This run uses the IHP SG13G2 PDK with a modified .lib file. The gates' delay, capacitance and power values were changed, so the results differ from those of the original IHP SG13G2. The other PDK files (.lef, .gds, wire RC) are unchanged.

`config.mk`:
```
export PLATFORM = ihp-sg13g2
export DESIGN_NAME = poly_chord_player
export DESIGN_NICKNAME = d
export VERILOG_FILES = /design/src/rtl/poly_chord_player.sv
export SDC_FILE = /design/constraint.sdc
export NUM_CORES = 1
export LEC_CHECK = 0
export ABC_AREA = 1
export BUFFER_PORTS_ARGS = -buffer_cell sg13g2_buf_2
export CORE_ASPECT_RATIO = 0.8
export CORE_UTILIZATION = 47
export DETAILED_ROUTE_END_ITERATION = 8
export GPL_TIMING_DRIVEN = 0
export LIB_FILES = /design/modified/sg13g2_stdcell_typ_1p20V_25C.lib
export PLACE_DENSITY = 0.67
export SKIP_LAST_GASP = 1
export SLEW_MARGIN = 30
export SYNTH_ARGS = -nofsm -noshare
export SYNTH_HDL_FRONTEND = slang
export SYNTH_SLANG_ARGS = --single-unit
```
`constraint.sdc`:
```
create_clock -name clk -period 2.76 [get_ports clk]
set_input_delay 0.414 -clock clk [delete_from_list [all_inputs] [get_ports clk]]
set_output_delay 0.414 -clock clk [all_outputs]
set_load 0.02 [all_outputs]
```
`src/rtl/poly_chord_player.sv`:
```
// Polyphonic chord player: voice allocation, beat-driven note durations
// and a saturating mixer of the per-voice sample streams.
module poly_chord_player #(
   parameter int NUM_VOICES   = 4,
   parameter int NOTE_WIDTH   = 6,
   parameter int DUR_WIDTH    = 6,
   parameter int SAMPLE_WIDTH = 16,
   parameter bit STEAL_EN     = 1'b0
) (
   input  logic                               clk,
   input  logic                               reset,
   input  logic                               play_enable,
   input  logic [NOTE_WIDTH-1:0]              note_to_load,
   input  logic [DUR_WIDTH-1:0]               duration,
   input  logic                               load_new_note,
   input  logic                               advance,
   input  logic                               beat,
   input  logic [NUM_VOICES*SAMPLE_WIDTH-1:0] voice_sample,
   input  logic [NUM_VOICES-1:0]              voice_ready,
   output logic [NUM_VOICES*NOTE_WIDTH-1:0]   voice_note,
   output logic [NUM_VOICES-1:0]              voice_load,
   output logic [NUM_VOICES-1:0]              voice_done,
   output logic                               advance_done,
   output logic                               all_done,
   output logic [SAMPLE_WIDTH-1:0]            mix_sample,
   output logic                               sample_ready,
   output logic [7:0]                         drop_count
);

   localparam int NV = NUM_VOICES;
   localparam int SW = SAMPLE_WIDTH;
   localparam int IW = (NV > 1) ? $clog2(NV) : 1;
   localparam int AW = SW + 4;

   localparam logic signed [AW-1:0] MAXV = {{5{1'b0}}, {(SW-1){1'b1}}};
   localparam logic signed [AW-1:0] MINV = {{5{1'b1}}, {(SW-1){1'b0}}};

   logic [NV-1:0][DUR_WIDTH-1:0]  cnt_q, cnt_d;
   logic [DUR_WIDTH-1:0]          timer_q, timer_d;
   logic [NV-1:0][NOTE_WIDTH-1:0] note_q, note_d;
   logic [NV-1:0]                 load_q, load_d;
   logic [NV-1:0][SW-1:0]         latch_q, latch_d;
   logic [NV-1:0]                 flag_q, flag_d;
   logic [SW-1:0]                 mix_q, mix_d;
   logic                          srdy_q, srdy_d;
   logic [7:0]                    drop_q, drop_d;

   logic                   idle_found;
   logic [IW-1:0]          idle_idx;
   logic [IW-1:0]          min_idx;
   logic [DUR_WIDTH-1:0]   min_val;
   logic [IW-1:0]          sel;
   logic                   take;
   logic                   tick;
   logic signed [AW-1:0]   acc;
   logic [SW-1:0]          sat;

   // Victim search uses start-of-cycle counts; lowest index wins ties.
   always_comb begin
      idle_found = 1'b0;
      idle_idx   = '0;
      for (int i = NV - 1; i >= 0; i--) begin
         if (cnt_q[i] == '0) begin
            idle_found = 1'b1;
            idle_idx   = IW'(i);
         end
      end
      min_idx = '0;
      min_val = cnt_q[0];
      for (int i = 1; i < NV; i++) begin
         if (cnt_q[i] < min_val) begin
            min_idx = IW'(i);
            min_val = cnt_q[i];
         end
      end
   end

   always_comb begin
      acc = '0;
      for (int i = 0; i < NV; i++) begin
         if (cnt_q[i] != '0)
            acc = acc + AW'(signed'(latch_q[i]));
      end
      if (acc > MAXV)
         sat = MAXV[SW-1:0];
      else if (acc < MINV)
         sat = MINV[SW-1:0];
      else
         sat = acc[SW-1:0];
   end

   always_comb begin
      cnt_d   = cnt_q;
      timer_d = timer_q;
      note_d  = note_q;
      load_d  = '0;
      latch_d = latch_q;
      flag_d  = flag_q;
      mix_d   = mix_q;
      srdy_d  = 1'b0;
      drop_d  = drop_q;
      sel     = idle_found ? idle_idx : min_idx;
      take    = idle_found || STEAL_EN;
      tick    = beat && (timer_q != '0);
      if (play_enable) begin
         if (tick) begin
            timer_d = timer_q - 1'b1;
            for (int i = 0; i < NV; i++) begin
               if (cnt_q[i] != '0)
                  cnt_d[i] = cnt_q[i] - 1'b1;
            end
         end
         if (load_new_note) begin
            if (advance) begin
               timer_d = duration;
            end else if (duration != '0) begin
               if (take) begin
                  cnt_d[sel]  = duration;
                  note_d[sel] = note_to_load;
                  load_d[sel] = 1'b1;
               end else if (drop_q != 8'hFF) begin
                  drop_d = drop_q + 8'd1;
               end
            end
         end
         if (&flag_q) begin
            mix_d  = sat;
            srdy_d = 1'b1;
            flag_d = '0;
         end
         // A ready in the clearing cycle re-arms its flag for the next round.
         for (int i = 0; i < NV; i++) begin
            if (voice_ready[i]) begin
               latch_d[i] = voice_sample[i*SW +: SW];
               flag_d[i]  = 1'b1;
            end
         end
      end
   end

   always_ff @(posedge clk) begin
      if (!reset) begin
         cnt_q   <= '0;
         timer_q <= '0;
         note_q  <= '0;
         load_q  <= '0;
         latch_q <= '0;
         flag_q  <= '0;
         mix_q   <= '0;
         srdy_q  <= 1'b0;
         drop_q  <= '0;
      end else begin
         cnt_q   <= cnt_d;
         timer_q <= timer_d;
         note_q  <= note_d;
         load_q  <= load_d;
         latch_q <= latch_d;
         flag_q  <= flag_d;
         mix_q   <= mix_d;
         srdy_q  <= srdy_d;
         drop_q  <= drop_d;
      end
   end

   always_comb begin
      for (int i = 0; i < NV; i++)
         voice_done[i] = (cnt_q[i] == '0);
   end

   assign voice_note   = note_q;
   assign voice_load   = load_q;
   assign advance_done = (timer_q == '0);
   assign all_done     = (&voice_done) && advance_done;
   assign mix_sample   = mix_q;
   assign sample_ready = srdy_q;
   assign drop_count   = drop_q;

endmodule

```
`ihp-sg13g2_excerpts/config.mk`:
```
# Excerpt of ihp-sg13g2/config.mk
# The design's config.mk overrides what is set with ?=.
export DONT_USE_CELLS += \
sg13g2_lgcp_1 \
sg13g2_sighold \
sg13g2_slgcp_1 \
sg13g2_dfrbp_2
export CORE_MARGIN ?= 17.5
export PLACE_DENSITY ?= 0.65
export MIN_ROUTING_LAYER    ?= Metal2
export MAX_ROUTING_LAYER    ?= Metal5
```
`ihp-sg13g2_excerpts/tech.lef`:
```
# Excerpt of ihp-sg13g2/lef/sg13g2_tech.lef
LAYER Metal2
  TYPE ROUTING ;
  DIRECTION VERTICAL ;
  PITCH 0.48 ;
  WIDTH 0.20 ;
END Metal2
LAYER Metal3
  TYPE ROUTING ;
  DIRECTION HORIZONTAL ;
  PITCH 0.42 ;
  WIDTH 0.20 ;
END Metal3
LAYER Metal4
  TYPE ROUTING ;
  DIRECTION VERTICAL ;
  PITCH 0.48 ;
  WIDTH 0.20 ;
END Metal4
LAYER Metal5
  TYPE ROUTING ;
  DIRECTION HORIZONTAL ;
  PITCH 0.42 ;
  WIDTH 0.20 ;
END Metal5
# Excerpt of ihp-sg13g2/lef/sg13g2_stdcell.lef
SITE CoreSite
  CLASS CORE ;
  SIZE 0.48 BY 3.78 ;
END CoreSite
```
`ihp-sg13g2_excerpts/setRC.tcl`:
```
# Excerpt of ihp-sg13g2/setRC.tcl
# Resistance in kohm and capacitance in pF, per um of wire. Final timing uses extracted values instead.
set_layer_rc -layer Metal2 -resistance 2.53519E-03 -capacitance 1.69121E-04
set_layer_rc -layer Metal3 -resistance 1.54329E-03 -capacitance 1.82832E-04
set_layer_rc -layer Metal4 -resistance 6.31424E-04 -capacitance 1.66454E-04
set_layer_rc -layer Metal5 -resistance 6.84051E-04 -capacitance 8.57431E-05
set_wire_rc -signal -resistance 2.07259E-03 -capacitance 1.73072E-04
set_wire_rc -clock -resistance 2.48603E-03 -capacitance 1.44812E-04
```
`ihp-sg13g2_excerpts/modified/cells.lib`:
```
/* modified .lib: these are not the original PDK's values */
/* Excerpt of the modified library that the flow read. Cells: for some kinds of gate, the type with
   the most instances after synthesis (run 1). It also covers part of the worst setup path after
   layout (run 1). Delay tables are given for some arcs of that path, cut to the rows and columns
   near its slews and loads. Further tables are examples, with their first few index points only.
   Everything else is left out. */
/* /design/modified/sg13g2_stdcell_typ_1p20V_25C.lib (modified) */
library (sg13g2_stdcell_typ_1p20V_25C) {
  delay_model : table_lookup;
  capacitive_load_unit (1,pf);
  leakage_power_unit : "1pW";
  time_unit : "1ns";
  voltage_unit : "1V";
  nom_voltage : 1.2;
  power_lut_template (POWER_7x7ds1) {
    variable_1 : input_transition_time;
    variable_2 : total_output_net_capacitance;
  }
  lu_table_template (TIMING_DELAY_7x7ds1) {
    variable_1 : input_net_transition;
    variable_2 : total_output_net_capacitance;
  }
  power_lut_template (passive_POWER_7x1ds1) {
    variable_1 : input_transition_time;
  }
  cell (sg13g2_a21oi_1) {
    area : 9.072;
    cell_leakage_power : 103.029;
    pin (Y) {
      direction : "output";
      function : "!((A1*A2)+B1)";
      timing () {
        related_pin : "A1";
        timing_sense : negative_unate;
        timing_type : combinational;
        cell_rise (TIMING_DELAY_7x7ds1) {
          index_1 ("0.0186, 0.0966, 0.174");
          index_2 ("0.001, 0.0234, 0.039");
          values ( \
            "0.0436265, 0.166194, 0.249924", \
            "0.0675625, 0.196381, 0.280506", \
            "0.080665, 0.22176, 0.306956" \
          );
        }
      }
    }
    pin (A1) {
      direction : "input";
      capacitance : 0.00313448;
      rise_capacitance : 0.00310536;
      fall_capacitance : 0.0031636;
    }
    pin (A2) {
      direction : "input";
      capacitance : 0.00317147;
      rise_capacitance : 0.00321965;
      fall_capacitance : 0.00312329;
    }
    pin (B1) {
      direction : "input";
      capacitance : 0.00299342;
      rise_capacitance : 0.00306675;
      fall_capacitance : 0.0029201;
    }
  }
  cell (sg13g2_buf_1) {
    area : 7.2576;
    cell_leakage_power : 56.2617;
    pin (X) {
      direction : "output";
      function : "A";
    }
    pin (A) {
      direction : "input";
      capacitance : 0.00219549;
      rise_capacitance : 0.00222395;
      fall_capacitance : 0.00216703;
    }
  }
  cell (sg13g2_buf_4) {
    area : 14.5152;
    pin (X) {
      direction : "output";
      function : "A";
      timing () {
        related_pin : "A";
        timing_sense : positive_unate;
        timing_type : combinational;
        cell_fall (TIMING_DELAY_7x7ds1) {
          index_1 ("0.0966, 0.174");
          index_2 ("0.001, 0.0936");
          values ( \
            "0.0648993, 0.107286", \
            "0.0809413, 0.124684" \
          );
        }
      }
    }
    pin (A) {
      direction : "input";
      capacitance : 0.00359109;
      rise_capacitance : 0.00374342;
      fall_capacitance : 0.00343876;
    }
  }
  cell (sg13g2_dfrbpq_1) {
    area : 48.9888;
    cell_leakage_power : 428.833;
    pin (Q) {
      direction : "output";
      function : "IQ";
      timing () {
        related_pin : "CLK";
        timing_sense : non_unate;
        timing_type : rising_edge;
        cell_fall (TIMING_DELAY_7x7ds1) {
          index_1 ("0.0186, 0.0966");
          index_2 ("0.001, 0.0234");
          values ( \
            "0.0755997, 0.102468", \
            "0.0940281, 0.120958" \
          );
        }
      }
    }
    pin (CLK) {
      direction : "input";
      capacitance : 0.00279738;
      rise_capacitance : 0.00299904;
      fall_capacitance : 0.0025621;
      internal_power () {
        rise_power (passive_POWER_7x1ds1) {
          index_1 ("0.0186, 0.0966");
          values ( \
            "0.0148027, 0.0142851" \
          );
        }
      }
    }
    pin (D) {
      direction : "input";
      capacitance : 0.00143382;
      rise_capacitance : 0.00142363;
      fall_capacitance : 0.00144402;
    }
    pin (RESET_B) {
      direction : "input";
      capacitance : 0.00513753;
      rise_capacitance : 0.00514756;
      fall_capacitance : 0.00512916;
    }
    ff (IQ,IQN) {
      clear : "RESET_B'";
      clocked_on : "CLK";
      next_state : "D";
    }
  }
  cell (sg13g2_inv_1) {
    area : 5.4432;
    cell_leakage_power : 51.0326;
    pin (Y) {
      direction : "output";
      function : "!(A)";
      internal_power () {
        related_pin : "A";
        rise_power (POWER_7x7ds1) {
          index_1 ("0.0186, 0.0966, 0.174");
          index_2 ("0.001, 0.0234");
          values ( \
            "0.00180686, 0.00232351", \
            "0.00180632, 0.00203591", \
            "0.00202467, 0.00196963" \
          );
        }
      }
    }
    pin (A) {
      direction : "input";
      capacitance : 0.00295347;
      rise_capacitance : 0.00300678;
      fall_capacitance : 0.00290018;
    }
  }
  cell (sg13g2_inv_2) {
    area : 7.2576;
    pin (Y) {
      direction : "output";
      function : "!(A)";
      timing () {
        related_pin : "A";
        timing_sense : negative_unate;
        timing_type : combinational;
        cell_rise (TIMING_DELAY_7x7ds1) {
          index_1 ("0.0186, 0.0966, 0.174");
          index_2 ("0.001, 0.0468, 0.078");
          values ( \
            "0.0128749, 0.0606975, 0.0918353", \
            "0.0242377, 0.0912355, 0.123622", \
            "0.0297551, 0.115276, 0.151548" \
          );
        }
      }
    }
    pin (A) {
      direction : "input";
      capacitance : 0.00584513;
      rise_capacitance : 0.00594969;
      fall_capacitance : 0.00574055;
    }
  }
  cell (sg13g2_nand2_1) {
    area : 7.2576;
    cell_leakage_power : 41.4353;
    pin (Y) {
      direction : "output";
      function : "!(A*B)";
      timing () {
        related_pin : "A";
        timing_sense : negative_unate;
        timing_type : combinational;
        cell_fall (TIMING_DELAY_7x7ds1) {
          index_1 ("0.0186, 0.0966");
          index_2 ("0.001, 0.0234, 0.039");
          values ( \
            "0.0183911, 0.0757266, 0.114609", \
            "0.032288, 0.101015, 0.140408" \
          );
        }
      }
      internal_power () {
        related_pin : "B";
        rise_power (POWER_7x7ds1) {
          index_1 ("0.0186, 0.0966, 0.174");
          index_2 ("0.001, 0.0234");
          values ( \
            "0.00268541, 0.00288852", \
            "0.0024754, 0.00270112", \
            "0.00263556, 0.00261622" \
          );
        }
      }
    }
    pin (A) {
      direction : "input";
      capacitance : 0.00256848;
      rise_capacitance : 0.0026056;
      fall_capacitance : 0.00253136;
    }
    pin (B) {
      direction : "input";
      capacitance : 0.00265053;
      rise_capacitance : 0.00275547;
      fall_capacitance : 0.00254558;
    }
  }
  cell (sg13g2_nor2_1) {
    area : 7.2576;
    cell_leakage_power : 44.7787;
    pin (Y) {
      direction : "output";
      function : "!(A+B)";
    }
    pin (A) {
      direction : "input";
      capacitance : 0.00288865;
      rise_capacitance : 0.00286157;
      fall_capacitance : 0.00291572;
    }
    pin (B) {
      direction : "input";
      capacitance : 0.00277311;
      rise_capacitance : 0.00284313;
      fall_capacitance : 0.00270307;
    }
  }
  cell (sg13g2_nor2_2) {
    area : 10.8864;
    pin (Y) {
      direction : "output";
      function : "!(A+B)";
      timing () {
        related_pin : "A";
        timing_sense : negative_unate;
        timing_type : combinational;
        cell_rise (TIMING_DELAY_7x7ds1) {
          index_1 ("0.0186, 0.0966, 0.174");
          index_2 ("0.001, 0.0234, 0.039");
          values ( \
            "0.0326975, 0.0881485, 0.125795", \
            "0.0520643, 0.113625, 0.151932", \
            "0.06191, 0.133406, 0.173947" \
          );
        }
      }
    }
    pin (A) {
      direction : "input";
      capacitance : 0.00551315;
      rise_capacitance : 0.00546972;
      fall_capacitance : 0.00555659;
    }
    pin (B) {
      direction : "input";
      capacitance : 0.0053241;
      rise_capacitance : 0.00546356;
      fall_capacitance : 0.00518463;
    }
  }
  cell (sg13g2_o21ai_1) {
    area : 9.072;
    cell_leakage_power : 113.976;
    pin (Y) {
      direction : "output";
      function : "!((A1+A2)*B1)";
      timing () {
        related_pin : "A1";
        timing_sense : negative_unate;
        timing_type : combinational;
        cell_rise (TIMING_DELAY_7x7ds1) {
          index_1 ("0.0186, 0.0966");
          index_2 ("0.001, 0.0234, 0.039");
          values ( \
            "0.0574837, 0.192319, 0.284646", \
            "0.0819995, 0.220188, 0.312758" \
          );
        }
      }
    }
    pin (A1) {
      direction : "input";
      capacitance : 0.00380985;
      rise_capacitance : 0.00391452;
      fall_capacitance : 0.00370518;
    }
    pin (A2) {
      direction : "input";
      capacitance : 0.00377488;
      rise_capacitance : 0.00398612;
      fall_capacitance : 0.00356364;
    }
    pin (B1) {
      direction : "input";
      capacitance : 0.00362688;
      rise_capacitance : 0.00372857;
      fall_capacitance : 0.00352519;
    }
  }
  cell (sg13g2_tiehi) {
    area : 7.2576;
    cell_leakage_power : 44.1302;
    pin (L_HI) {
      direction : "output";
      function : "1";
    }
  }
  cell (sg13g2_xor2_1) {
    area : 14.5152;
    cell_leakage_power : 164.487;
    pin (X) {
      direction : "output";
      function : "(A^B)";
      timing () {
        related_pin : "A";
        timing_sense : non_unate;
        timing_type : combinational;
        cell_rise (TIMING_DELAY_7x7ds1) {
          index_1 ("0.0186, 0.0966");
          index_2 ("0.001, 0.0234, 0.039");
          values ( \
            "0.0416956, 0.135374, 0.199533", \
            "0.0620111, 0.158875, 0.223243" \
          );
        }
      }
    }
    pin (A) {
      direction : "input";
      capacitance : 0.00591763;
      rise_capacitance : 0.00598806;
      fall_capacitance : 0.00584719;
    }
    pin (B) {
      direction : "input";
      capacitance : 0.00528968;
      rise_capacitance : 0.00537327;
      fall_capacitance : 0.00520608;
    }
  }
}
```
Results with the modified .lib:
# The excerpt's cells in the synthesized netlist (run 1)
# synth_cells_by_type
cell_type,count,area_um2
nand2_1,443,3215.1
inv_1,290,1578.5
o21ai_1,173,1569.5
dfrbpq_1,151,7397.3
a21oi_1,93,843.7
buf_1,66,479.0
nor2_1,19,137.9
inv_2,17,123.4
xor2_1,4,58.1
buf_4,3,43.5
nor2_2,1,10.9
tiehi,1,7.3
types not in the excerpt (14),405,4006.2
all cells,1666,19470.3

# Cell delays on the worst setup path of the routed design (run 1)
# Extracted parasitics: loads include the wires, and delays are computed at the effective capacitance, not at the whole load.
# layout_launch
path_type,reg-to-reg
launch_clk_at_ns,0.2322
# layout_path_arcs
cell_type,arc,edge_in_out,wire_delay_in_ns,in_slew_ns,fanout,load_pF,arc_delay_ns,out_arrival_ns
dfrbpq_1,CLK -> Q,rise -> fall,0.0000,0.0192,1,0.0089,0.0852,0.3174
buf_8,A -> X,fall -> fall,0.0000,0.0177,6,0.0388,0.0491,0.3665
nor2_2,A -> Y,fall -> rise,0.0007,0.0189,3,0.0126,0.0614,0.4287
nand3_1,C -> Y,rise -> fall,0.0001,0.0570,2,0.0232,0.1255,0.5544
buf_4,A -> X,fall -> fall,0.0010,0.1274,3,0.0133,0.0770,0.6323
buf_1,A -> X,fall -> fall,0.0000,0.0188,8,0.0335,0.0844,0.7168
nand3_1,A -> Y,fall -> rise,0.0003,0.0710,4,0.0167,0.0579,0.7750
nand3_1,C -> Y,rise -> fall,0.0002,0.0524,3,0.0112,0.0800,0.8552
nand2_1,A -> Y,fall -> rise,0.0001,0.0689,1,0.0081,0.0372,0.8925
nand2_2,A -> Y,rise -> fall,0.0001,0.0351,4,0.0171,0.0420,0.9346
nand2_2,A -> Y,fall -> rise,0.0001,0.0382,1,0.0056,0.0198,0.9545
nand2_2,A -> Y,rise -> fall,0.0000,0.0188,4,0.0185,0.0404,0.9949
[23 not listed],--,--,--,--,--,--,--,--
nand2_1,A -> Y,rise -> fall,0.0000,0.0250,1,0.0038,0.0269,2.1109
nand2_1,A -> Y,fall -> rise,0.0000,0.0221,1,0.0037,0.0192,2.1301
nand3_1,A -> Y,rise -> fall,0.0000,0.0181,2,0.0070,0.0489,2.1790
nand2_1,A -> Y,fall -> rise,0.0000,0.0504,1,0.0060,0.0290,2.2082
nand2b_2,B -> Y,rise -> fall,0.0001,0.0244,1,0.0105,0.0307,2.2389
nand2_2,A -> Y,fall -> rise,0.0002,0.0275,6,0.0281,0.0385,2.2776
buf_8,A -> X,rise -> rise,0.0003,0.0432,3,0.0154,0.0477,2.3256
buf_1,A -> X,rise -> rise,0.0000,0.0144,8,0.0490,0.1196,2.4453
nand2_2,A -> Y,rise -> fall,0.0005,0.1327,1,0.0104,0.0496,2.4954
nand2_2,B -> Y,fall -> rise,0.0002,0.0364,1,0.0078,0.0247,2.5202
nand2_2,A -> Y,rise -> fall,0.0001,0.0250,1,0.0064,0.0254,2.5457
inv_2,A -> Y,fall -> rise,0.0000,0.0194,1,0.0022,0.0143,2.5600
# layout_capture
arrival_time_ns,2.5600
t_required_ns,2.9302
path_slack_ns,0.3702

Results with the modified .lib:
==> results of run 1 <==
==> power groups by stage <==
stage / Sequential [W] / Clock (W) / Combinational, W
floorplan: 0.00427 / 0 / 0.00135
global placement: 0.00427 / 0 / 0.00177
detailed placement: 0.00427 / 0 / 0.00186
CTS: 0.00425 / 0.00242 / 0.00187
global route: 0.00426 / 0.00253 / 0.00210
finish: 0.00425 / 0.00239 / 0.00189
==> kinds of logic after synthesis <==
family                    synth area share
buffers and inverters                0.119
DFF                                  0.380
AOI/OAI and AO/OA                    0.134
other                             0.000373
and+or+nand+nor                      0.361
xor gates and xnor gates           0.00447
==> per-stage QoR <==
stage | setup slack [ns] | hold slack [ns] | cell area [sq um]
after global placement | 0.690 | 0.154 | 21800
final | 0.370 | 0.160 | 23900
after CTS | 0.387 | 0.161 | 23900
after floorplan | 1.06 | 0.139 | 20600
after global routing | 0.0885 | 0.169 | 23900
after detailed placement | 0.396 | 0.158 | 22300
==> synth_stat cells, types with 2 or more instances <==
library cell,n
o21ai_1,173
buf_1,66
a21oi_1,93
nand2b_2,5
nand2_1,443
nand3b_1,9
nor2b_1,2
nor3_1,2
inv_1,290
xor2_1,4
nand2b_1,36
inv_4,2
inv_2,17
buf_4,3
xnor2_1,2
nor2_1,19
buf_8,3
nand2_2,76
nor4_1,2
nand3_1,241
dfrbpq_1,151
nand4_1,8
a21o_1,16
==> layer usage <==
layer | vias to the layer above | wire length, um | global-route usage
Metal3 | 257 | 23800 | 0.201
Metal2 | 4915 | 22200 | 0.234
Metal1 | 6035 | - | -
Metal5 | - | 129 | 0
Metal4 | 12 | 1230 | 0
==> worst reg2reg max path: cells and delay by family, from the launching register on <==
| kind | cells | stage delay (ns) |
|---|---|---|
| simple gates | 38 | 1.80 |
| flops | 1 | 0.09 |
| buf+inv | 8 | 0.44 |
==> cells in the final DEF, fill, tap and decap left out, types with 76 or more instances in the layout <==
master	instances
tiehi	151
buf_2	143
dfrbpq_1	151
nand2_2	76
nand2_1	443
inv_1	299
a21oi_1	93
buf_1	128
o21ai_1	173
nand3_1	241
==> state kept, by name, summed over array words and instances (netlist names), 4 cells and up <==
signal	cells
flag_q	4
cnt_q	24
mix_sample	16
voice_note	24
drop_count	8
timer_q	6
latch_q	64
voice_load	4
==> layout make-up <==
type / count / area [sq um] / share of cell area
clock inverter: 9 / 49.0 / 0.00205
buffer: 73 / 602 / 0.0253
tie: 151 / 1100 / 0.0459
sequential: 151 / 7400 / 0.310
multi-input combinational: 1132 / 9740 / 0.408
clock buffer: 49 / 1500 / 0.0631
timing repair buffer: 204 / 1740 / 0.0729
inverter: 309 / 1720 / 0.0723
==> worst paths after layout <==
| path | startpoint | end | slack, ns | depth (start not counted) |
|---|---|---|---|---|
| setup / recovery | cnt_q[3] | mix_sample[13] | 0.37 | 46 |
| hold / removal | voice_note[8] | voice_note[8] | 0.16 | 2 |
| setup reg to reg | cnt_q[3] | mix_sample[13] | 0.37 | 46 |
| hold reg to reg | voice_note[8] | voice_note[8] | 0.16 | 2 |
==> impl_metrics.toml, run 1 <==
[route]
dr.pass1.iters = 5
wirelength_mm = 47.4
post_drt_wl_per_cell_um = 22.8
via_per_inst = 5.40
dr_iter_0_viols = 571
total_drc_errors_in_the_routed_layout = 0
overall_via_count_from_detail_route = 11200
antenna_violating_nets_left = 0

[cts]
clk_slew_on_worst_s_h_paths_ns = 0.02
cts_hold_buffers = 0
cts_setup_buffers = 0
tritoncts = "built"
clock_sink_count = 151
ctsHtreeMaxLevel = 5
worst_skew_pair.late_latency_ns = 0.23
cts_resized = 0
cts_max_path_buffers = 3
clk_root_buffer_cell = "buf_8"
cts-buffers-inserted = 49

[pwr]
power_report.internal_total_w = 0.00654
design_power_total_w = 0.00853
netSwitchingFraction = 0.234
clockPowerShare = 0.280
pwr-share-seq = 0.498
ratio_of_total_power_to_cell_area_nw_per_um2 = 358
vdd_ir_drop_max_v = 0.0520
leakagePower_nw = 828
p_switching_w = 0.00199
power.combinational.fraction = 0.221

[yosys]
post_synthesis_register_bit_count = 151
ys_top_cells_by_area = "dfrbpq_1 (38%), nand2_1 (17%), nand3_1 (11%)"
synth.yosys.seq_area_share = 0.380
synth_top_area_share = 0.380
synth_cell_types = 26
yosysWarnings = 1
dominant_register_cell_in_the_synthesized_netlist = "dfrbpq_1"
synthesis.area_per_instance_sq_um = 11.7
synth_area_sq_um = 19500
synth_cells = 1666
synth_largest_area_cell = "dfrbpq_1"

[placement]
placedCellCount = 2020
place_hpwl_mm = 39.1
gp_congestion = 0.546
io_buffer_count = 142

[setup_path]
max_stage_delay_ns = 0.13
worstSetupStartpointType = "flip-flop"
timing.critical_path.buf_inv = 8
cp_common_cell = "nand3_1"
worst_ep_required_time_ns = 2.93
critPathKind = "flip-flop to flip-flop"
critPathSlowestCell = "nand3_1"
cp_top_family = "simple AND/OR/NAND/NOR gates"
cp-end-kind = "flip-flop"
cp.arrival_ns = 2.56
worstPathMaxFanout = 8

[grt]
initial_antenna_violation_count = 0
groute.usage.overall = 0.108
grt_first_pass_wirelength_mm = 72.4
total_congestion_overflow_after_global_routing = 0
first_global_vias = 11500
grt_start_max_net_pins = 17

[timing]
finalHoldViolCount = 0
drv_fanout = 1
max_freq_ghz = 0.418
fin_setup_tns_ns = 0
period_minus_slack_ns = 2.39
worstMarginPinSlew_ns = 0.210
slew_headroom = 0.916
final-setup-viol-count = 0
final_max_slew_viol_count = 0
period_share = 0.866
fin_worst_skew_ns = 0.0115
setup_repair_after_global_routing_missed_its_margin = "no"

[worst_hold_path]
hp-class = "flip-flop to flip-flop"

[floorplan]
fp.dieArea_sq_um = 57000
floorplan.io_pins = 145
floorplan.die.width_um = 263
initial_utilization = 0.483
core.rowCount = 47
taps = 0
floorplan.die.height_um = 217
core_region_area_sq_um = 40300

[layout]
ant_cells = 0
final_net_count = 2157
layoutNonFillerInstCount = 2078
utilization = 0.591
share_of_layout_cells_above_drive_strength_1 = 0.144
layout-area-overhead-vs-synth_pct = 22.5
filler_cell_count = 2374

[run]
maxCapViolCount = 0

[run_status]
result_of_the_run = "finished with violations"
violations_in_the_final_reports = "fanout limit"
Note: power is estimated with default switching activity, not from simulation.
==> run 2: changes to the inputs <==
--- a/config.mk
+++ b/config.mk
@@ -8,6 +8,7 @@
 export ABC_AREA = 1
 export BUFFER_PORTS_ARGS = -buffer_cell sg13g2_buf_2
 export CORE_ASPECT_RATIO = 0.8
+export CORE_MARGIN = 20
 export CORE_UTILIZATION = 47
 export DETAILED_ROUTE_END_ITERATION = 8
 export GPL_TIMING_DRIVEN = 0
==> constraint.sdc (replaced) <==
create_clock -name clk -period 3.1 [get_ports clk]
set_input_delay 0.465 -clock clk [delete_from_list [all_inputs] [get_ports clk]]
set_output_delay 0.465 -clock clk [all_outputs]
set_load 0.02 [all_outputs]
Results with the modified .lib:
==> run 2 against run 1 <==
The run still ends with fanout limit unresolved. Final cell count stayed put. Via count about the same. Sequential power down 11%. Non-clock buffer count unchanged. First-iteration DRC count down 11%. Flip-flop and latch count did not move. Count of clock-buffer cells in the layout is the same. Largest cell class unchanged.
==> impl_metrics.toml, run 2 (synthesis gave the netlist of run 1 again) <==
[run]
maxCapViolCount = 0

[setup_path]
worstPathMaxFanout = 8
critPathKind = "flip-flop to flip-flop"
worst_ep_required_time_ns = 3.27
launch_point_of_the_worst_reg_to_reg_path = "cnt_q[9]"
max_stage_delay_ns = 0.12
cp_top_family = "simple AND/OR/NAND/NOR gates"
worstSetupStartpointType = "flip-flop"
cp.arrival_ns = 2.55
timing.critical_path.buf_inv = 6
startpoint = "cnt_q[9]"
cp_common_cell = "nand2_1"
critPathSlowestCell = "nand4_1"
cp-end-kind = "flip-flop"

[cts]
tritoncts = "built"
clk_root_buffer_cell = "buf_8"
cts_setup_buffers = 0
clock_sink_count = 151
cts_max_path_buffers = 3
worst_skew_pair.late_latency_ns = 0.23
cts-buffers-inserted = 49
clk_slew_on_worst_s_h_paths_ns = 0.02
ctsHtreeMaxLevel = 5
cts_resized = 0
cts_hold_buffers = 0

[route]
dr_iter_0_viols = 509
via_per_inst = 5.40
total_drc_errors_in_the_routed_layout = 0
routedLengthmetal2_mm = 22.2
wirelength_mm = 48.0
dr.pass1.iters = 4
dr_wl_metal4_mm = 1.40
antenna_violating_nets_left = 0
overall_via_count_from_detail_route = 11200
metal3RoutedLength_mm = 24.4
post_drt_wl_per_cell_um = 23.1

[timing]
final_max_slew_viol_count = 0
fin_worst_skew_ns = 0.00651
setup_repair_after_global_routing_missed_its_margin = "no"
final-setup-viol-count = 0
worstMarginPinSlew_ns = 0.198
fin_setup_tns_ns = 0
finalHoldViolCount = 0
worst_setup_slack_final_ns = 0.723
period_minus_slack_ns = 2.38
drv_fanout = 1
period_share = 0.767
slew_headroom = 0.921
max_freq_ghz = 0.421

[layout]
commonest_non_fill_non_tap_cell_in_the_layout = "nand2_1"
ant_cells = 0
max_flop_register = "latch_q"
largest_register_ffs = 64
final_net_count = 2157
layout-area-overhead-vs-synth_pct = 22.5
share_of_layout_cells_above_drive_strength_1 = 0.144
top_library_cells_by_usage_in_the_layout_fill_and_taps_aside = "nand2_1 (443), inv_1 (299), nand3_1 (241), o21ai_1 (173)"

[floorplan]
core.rowCount = 47
initial_utilization = 0.483
floorplan.io_pins = 145
core_region_area_sq_um = 40300
floorplan.die.height_um = 222
taps = 0
fp.dieArea_sq_um = 59400
floorplan.die.width_um = 268

[pwr]
leakagePower_nw = 826
ratio_of_total_power_to_cell_area_nw_per_um2 = 319
vdd_ir_drop_max_v = 0.0124

[grt]
total_congestion_overflow_after_global_routing = 0
gr-max-usage-layer = "Metal2"
initial_antenna_violation_count = 0
groute.layer.metal3.usage = 0.196
grt.metal4_usage = 0.00134
groute.usage.overall = 0.107
grt_first_pass_wirelength_mm = 73.6
grt_start_max_net_pins = 17
first_global_vias = 11400
grt_use_metal2 = 0.234

[placement]
io_buffer_count = 142
place_hpwl_mm = 39.6
dpl_worst_slack_ns = 0.750
gp_congestion = 0.544

[run_status]
result_of_the_run = "finished with violations"
violations_in_the_final_reports = "fanout limit"

[worst_hold_path]
worstHoldStart = "voice_note[10]"
hp-class = "flip-flop to flip-flop"
-- run 2: cell counts in the layout (fill, tap and decap cells not counted) --
Identical to the previous run, type by type.
-- run 2: final cells by class --
cell class                 instances  area, sq um
sequential                       151         7400
buffer                            73          602
timing repair buffer             204         1740
fill                            2385        16500
multi-input combinational       1132         9740
tie                              151         1100
inverter                         309         1720
clock inverter                     9         49.0
clock buffer                      49         1500
-- run 2: layer usage --
| metal | vias to the layer above | share of wire |
|---|---|---|
| Metal5 | - | 0 |
| Metal4 | 0 | 0.029 |
| Metal3 | 240 | 0.51 |
| Metal2 | 4951 | 0.46 |
| Metal1 | 6037 | - |
-- run 2: worst min-delay path, cell delays in order (launching register included) --
cell      delay [ns]
dfrbpq_1        0.08
inv_1           0.02
a21oi_1         0.04
-- run 2: path summary, 6_finish.rpt --
path | to | slack (ns) | cells past startpoint
hold / removal | voice_note[10] | 0.16 | 2
setup / recovery | mix_sample[13] | 0.72 | 44
setup reg to reg | mix_sample[13] | 0.72 | 44
hold reg to reg | voice_note[10] | 0.16 | 2
-- run 2: stage by stage --
| stage | util | power, W | hold slack [ns] | cell area [sq um] | cells |
|---|---|---|---|---|---|
| after floorplan | - | 0.00500 | 0.139 | 20600 | 1816 |
| after global placement | 0.542 | 0.00538 | 0.155 | 21800 | 1958 |
| after detailed placement | 0.553 | 0.00546 | 0.157 | 22300 | 2020 |
| after CTS | 0.591 | 0.00761 | 0.160 | 23900 | 2078 |
| after global routing | 0.591 | 0.00792 | 0.167 | 23900 | 2078 |
| final | 0.591 | 0.00761 | 0.159 | 23900 | 2078 |
-- run 2: power breakdown --
part,internal [W],switching [W],total (W)
clock network,0.00140,0.000742,0.00214
registers,0.00374,0.0000458,0.00378
logic,0.000684,0.00100,0.00168
==> run 3: changes to the inputs <==
--- a/config.mk
+++ b/config.mk
@@ -13,7 +13,7 @@
 export DETAILED_ROUTE_END_ITERATION = 8
 export GPL_TIMING_DRIVEN = 0
 export LIB_FILES = /design/modified/sg13g2_stdcell_typ_1p20V_25C.lib
-export PLACE_DENSITY = 0.67
+export PLACE_DENSITY = 0.7
 export SKIP_LAST_GASP = 1
 export SLEW_MARGIN = 30
 export SYNTH_ARGS = -nofsm -noshare
==> constraint.sdc (replaced) <==
create_clock -name clk -period 2.1 [get_ports clk]
set_input_delay 0.315 -clock clk [delete_from_list [all_inputs] [get_ports clk]]
set_output_delay 0.315 -clock clk [all_outputs]
set_load 0.02 [all_outputs]
Results with the modified .lib:
==> run 3 against run 2 <==
The flow finishes with violations (fanout limit, setup timing). Sequential power rose by 48%. Die area did not move. Non-clock buffer count rose by 100. Combinational power rose by 64%. Sequential share of layout area fell by 1.2 points. Count of clock-buffer cells in the layout did not move. Wire length rose by 3.9%. Highest routed layer is now Metal5.
==> impl_metrics.toml, run 3 (synthesis gave the netlist of run 1 again) <==
[cts]
cts_max_path_buffers = 3
cts_hold_buffers = 0
clk_slew_on_worst_s_h_paths_ns = 0.02
clk_root_buffer_cell = "buf_8"
ctsHtreeMaxLevel = 5
worst_skew_pair.late_latency_ns = 0.23
cts-buffers-inserted = 49
tritoncts = "built"
clock_sink_count = 151

[layout]
utilization = 0.616
largest_register_ffs = 64
ant_cells = 0
share_of_layout_cells_above_drive_strength_1 = 0.169
top_library_cells_by_usage_in_the_layout_fill_and_taps_aside = "nand2_1 (404), inv_1 (289), nand3_1 (241), buf_1 (214), o21ai_1 (173)"
filler_cell_count = 2382
commonest_non_fill_non_tap_cell_in_the_layout = "nand2_1"
final_net_count = 2257
layout-area-overhead-vs-synth_pct = 27.6
final_standard_cell_area_without_fillers_sq_um = 24800
area_occupied_by_multi_input_gates_sq_um = 9880
ff_latch_area_sq_um = 7410
max_flop_register = "latch_q"

[timing]
slew_headroom = 0.919
period_minus_slack_ns = 2.20
fin_setup_tns_ns = -0.826
final_max_slew_viol_count = 0
fin_worst_skew_ns = 0.0112
period_share = 1.05
setup_repair_after_global_routing_missed_its_margin = "yes"
worstMarginPinSlew_ns = 0.204
drv_fanout = 1
finalHoldViolCount = 0
worst_setup_slack_final_ns = -0.101
max_freq_ghz = 0.454
final-setup-viol-count = 15

[floorplan]
floorplan.die.width_um = 268
floorplan.die.height_um = 222
core_region_area_sq_um = 40300
core.rowCount = 47
fp.dieArea_sq_um = 59400
initial_utilization = 0.483
floorplan.io_pins = 145
taps = 0

[placement]
total_placed_instance_area_sq_um = 22300
dpl_worst_slack_ns = -0.235
io_buffer_count = 142
gp_congestion = 0.546
place_hpwl_mm = 39.2

[pwr]
design_power_total_w = 0.0115
netSwitchingFraction = 0.237
leakagePower_nw = 776
ratio_of_total_power_to_cell_area_nw_per_um2 = 462
vdd_ir_drop_max_v = 0.0103
power.combinational.fraction = 0.241
pwr-share-seq = 0.487
power_report.internal_total_w = 0.00875
p_switching_w = 0.00272
clockPowerShare = 0.272

[grt]
total_congestion_overflow_after_global_routing = 0
grt_first_pass_wirelength_mm = 73.7
first_global_vias = 11500
initial_antenna_violation_count = 0
groute.usage.overall = 0.107
grt_start_max_net_pins = 17

[setup_path]
critPathSlowestCell = "xor2_1"
worstPathMaxFanout = 8
cp_top_family = "buffers and inverters"
max_stage_delay_ns = 0.13
cp_common_cell = "buf_1"
worstSetupStartpointType = "flip-flop"
cp-end-kind = "flip-flop"
critPathKind = "flip-flop to flip-flop"
worst_ep_required_time_ns = 2.27
timing.critical_path.buf_inv = 32
cp.arrival_ns = 2.37

[route]
wirelength_mm = 49.9
overall_via_count_from_detail_route = 11900
total_drc_errors_in_the_routed_layout = 0
dr_iter_0_viols = 671
post_drt_wl_per_cell_um = 22.9
dr.pass1.iters = 5
antenna_violating_nets_left = 0
via_per_inst = 5.46

[run]
maxCapViolCount = 0

[worst_hold_path]
hp-class = "flip-flop to flip-flop"

[run_status]
result_of_the_run = "finished with violations"
violations_in_the_final_reports = "fanout limit, setup timing"
==> run 3: cell types whose count changed in the layout (fill, tap and decap cells not counted), moves of 6 or more <==
cell | previous run | this run
buf_1 | 128 | 214
buf_2 | 143 | 149
inv_1 | 299 | 289
inv_2 | 17 | 25
nand2_1 | 443 | 404
nand2_2 | 76 | 115
==> run 3: timing repair <==
action	4_1_cts	5_1_grt
endpoints found under the setup margin	32	47
pin swaps	11	38
resized for setup	22	57
setup buffers	23	81
==> run 3: metrics by stage <==
| step | hold slack, ns | instances |
|---|---|---|
| floorplan | 0.139 | 1816 |
| global placement | 0.155 | 1958 |
| detailed placement | 0.156 | 2020 |
| CTS | 0.160 | 2100 |
| global route | 0.170 | 2178 |
| finish | 0.160 | 2178 |
==> run 3: cell type report <==
class	count	share of cell area
plain buffers	71	0.0234
repair buffers	306	0.104
multi-input cells	1132	0.398
flip-flops and latches	151	0.298
tie cells	151	0.0441
inverters	309	0.0704
clock buffers	49	0.0605
clock inverters	9	0.00197
==> run 3: power groups by stage <==
| stage | sequential (W) | clock [W] | combinational [W] |
|---|---|---|---|
| 2_1_floorplan | 0.00561 | 0 | 0.00177 |
| 3_3_place_gp | 0.00561 | 0 | 0.00232 |
| 3_5_place_dp | 0.00561 | 0 | 0.00245 |
| 4_1_cts | 0.00559 | 0.00316 | 0.00253 |
| 5_1_grt | 0.00560 | 0.00330 | 0.00304 |
| 6_report | 0.00559 | 0.00312 | 0.00276 |
==> run 3: path summary, 6_finish.rpt <==
check,slack (ns),from,cells after the start,to
setup / recovery,-0.10,cnt_q[8],41,mix_sample[0]
hold / removal,0.16,latch_q[9],2,latch_q[9]
setup reg to reg,-0.10,cnt_q[8],41,mix_sample[0]
hold reg to reg,0.16,latch_q[9],2,latch_q[9]
==> run 3: per-layer routing <==
metal | vias to the layer above | GRT usage | wire length [um] | part of all wire
Metal1 | 6232 | - | - | -
Metal2 | 5279 | 0.237 | 23600 | 0.47
Metal3 | 370 | 0.192 | 24300 | 0.49
Metal4 | 2 | 0.00119 | 2060 | 0.041
Metal5 | - | 0 | 6 | 0.00012
==> run 3: worst min-delay path: cells and delay by family, from the launching register on <==
kind	cells	cell delay (ns)
compound gates	1	0.04
flops	1	0.08
buf+inv	1	0.02
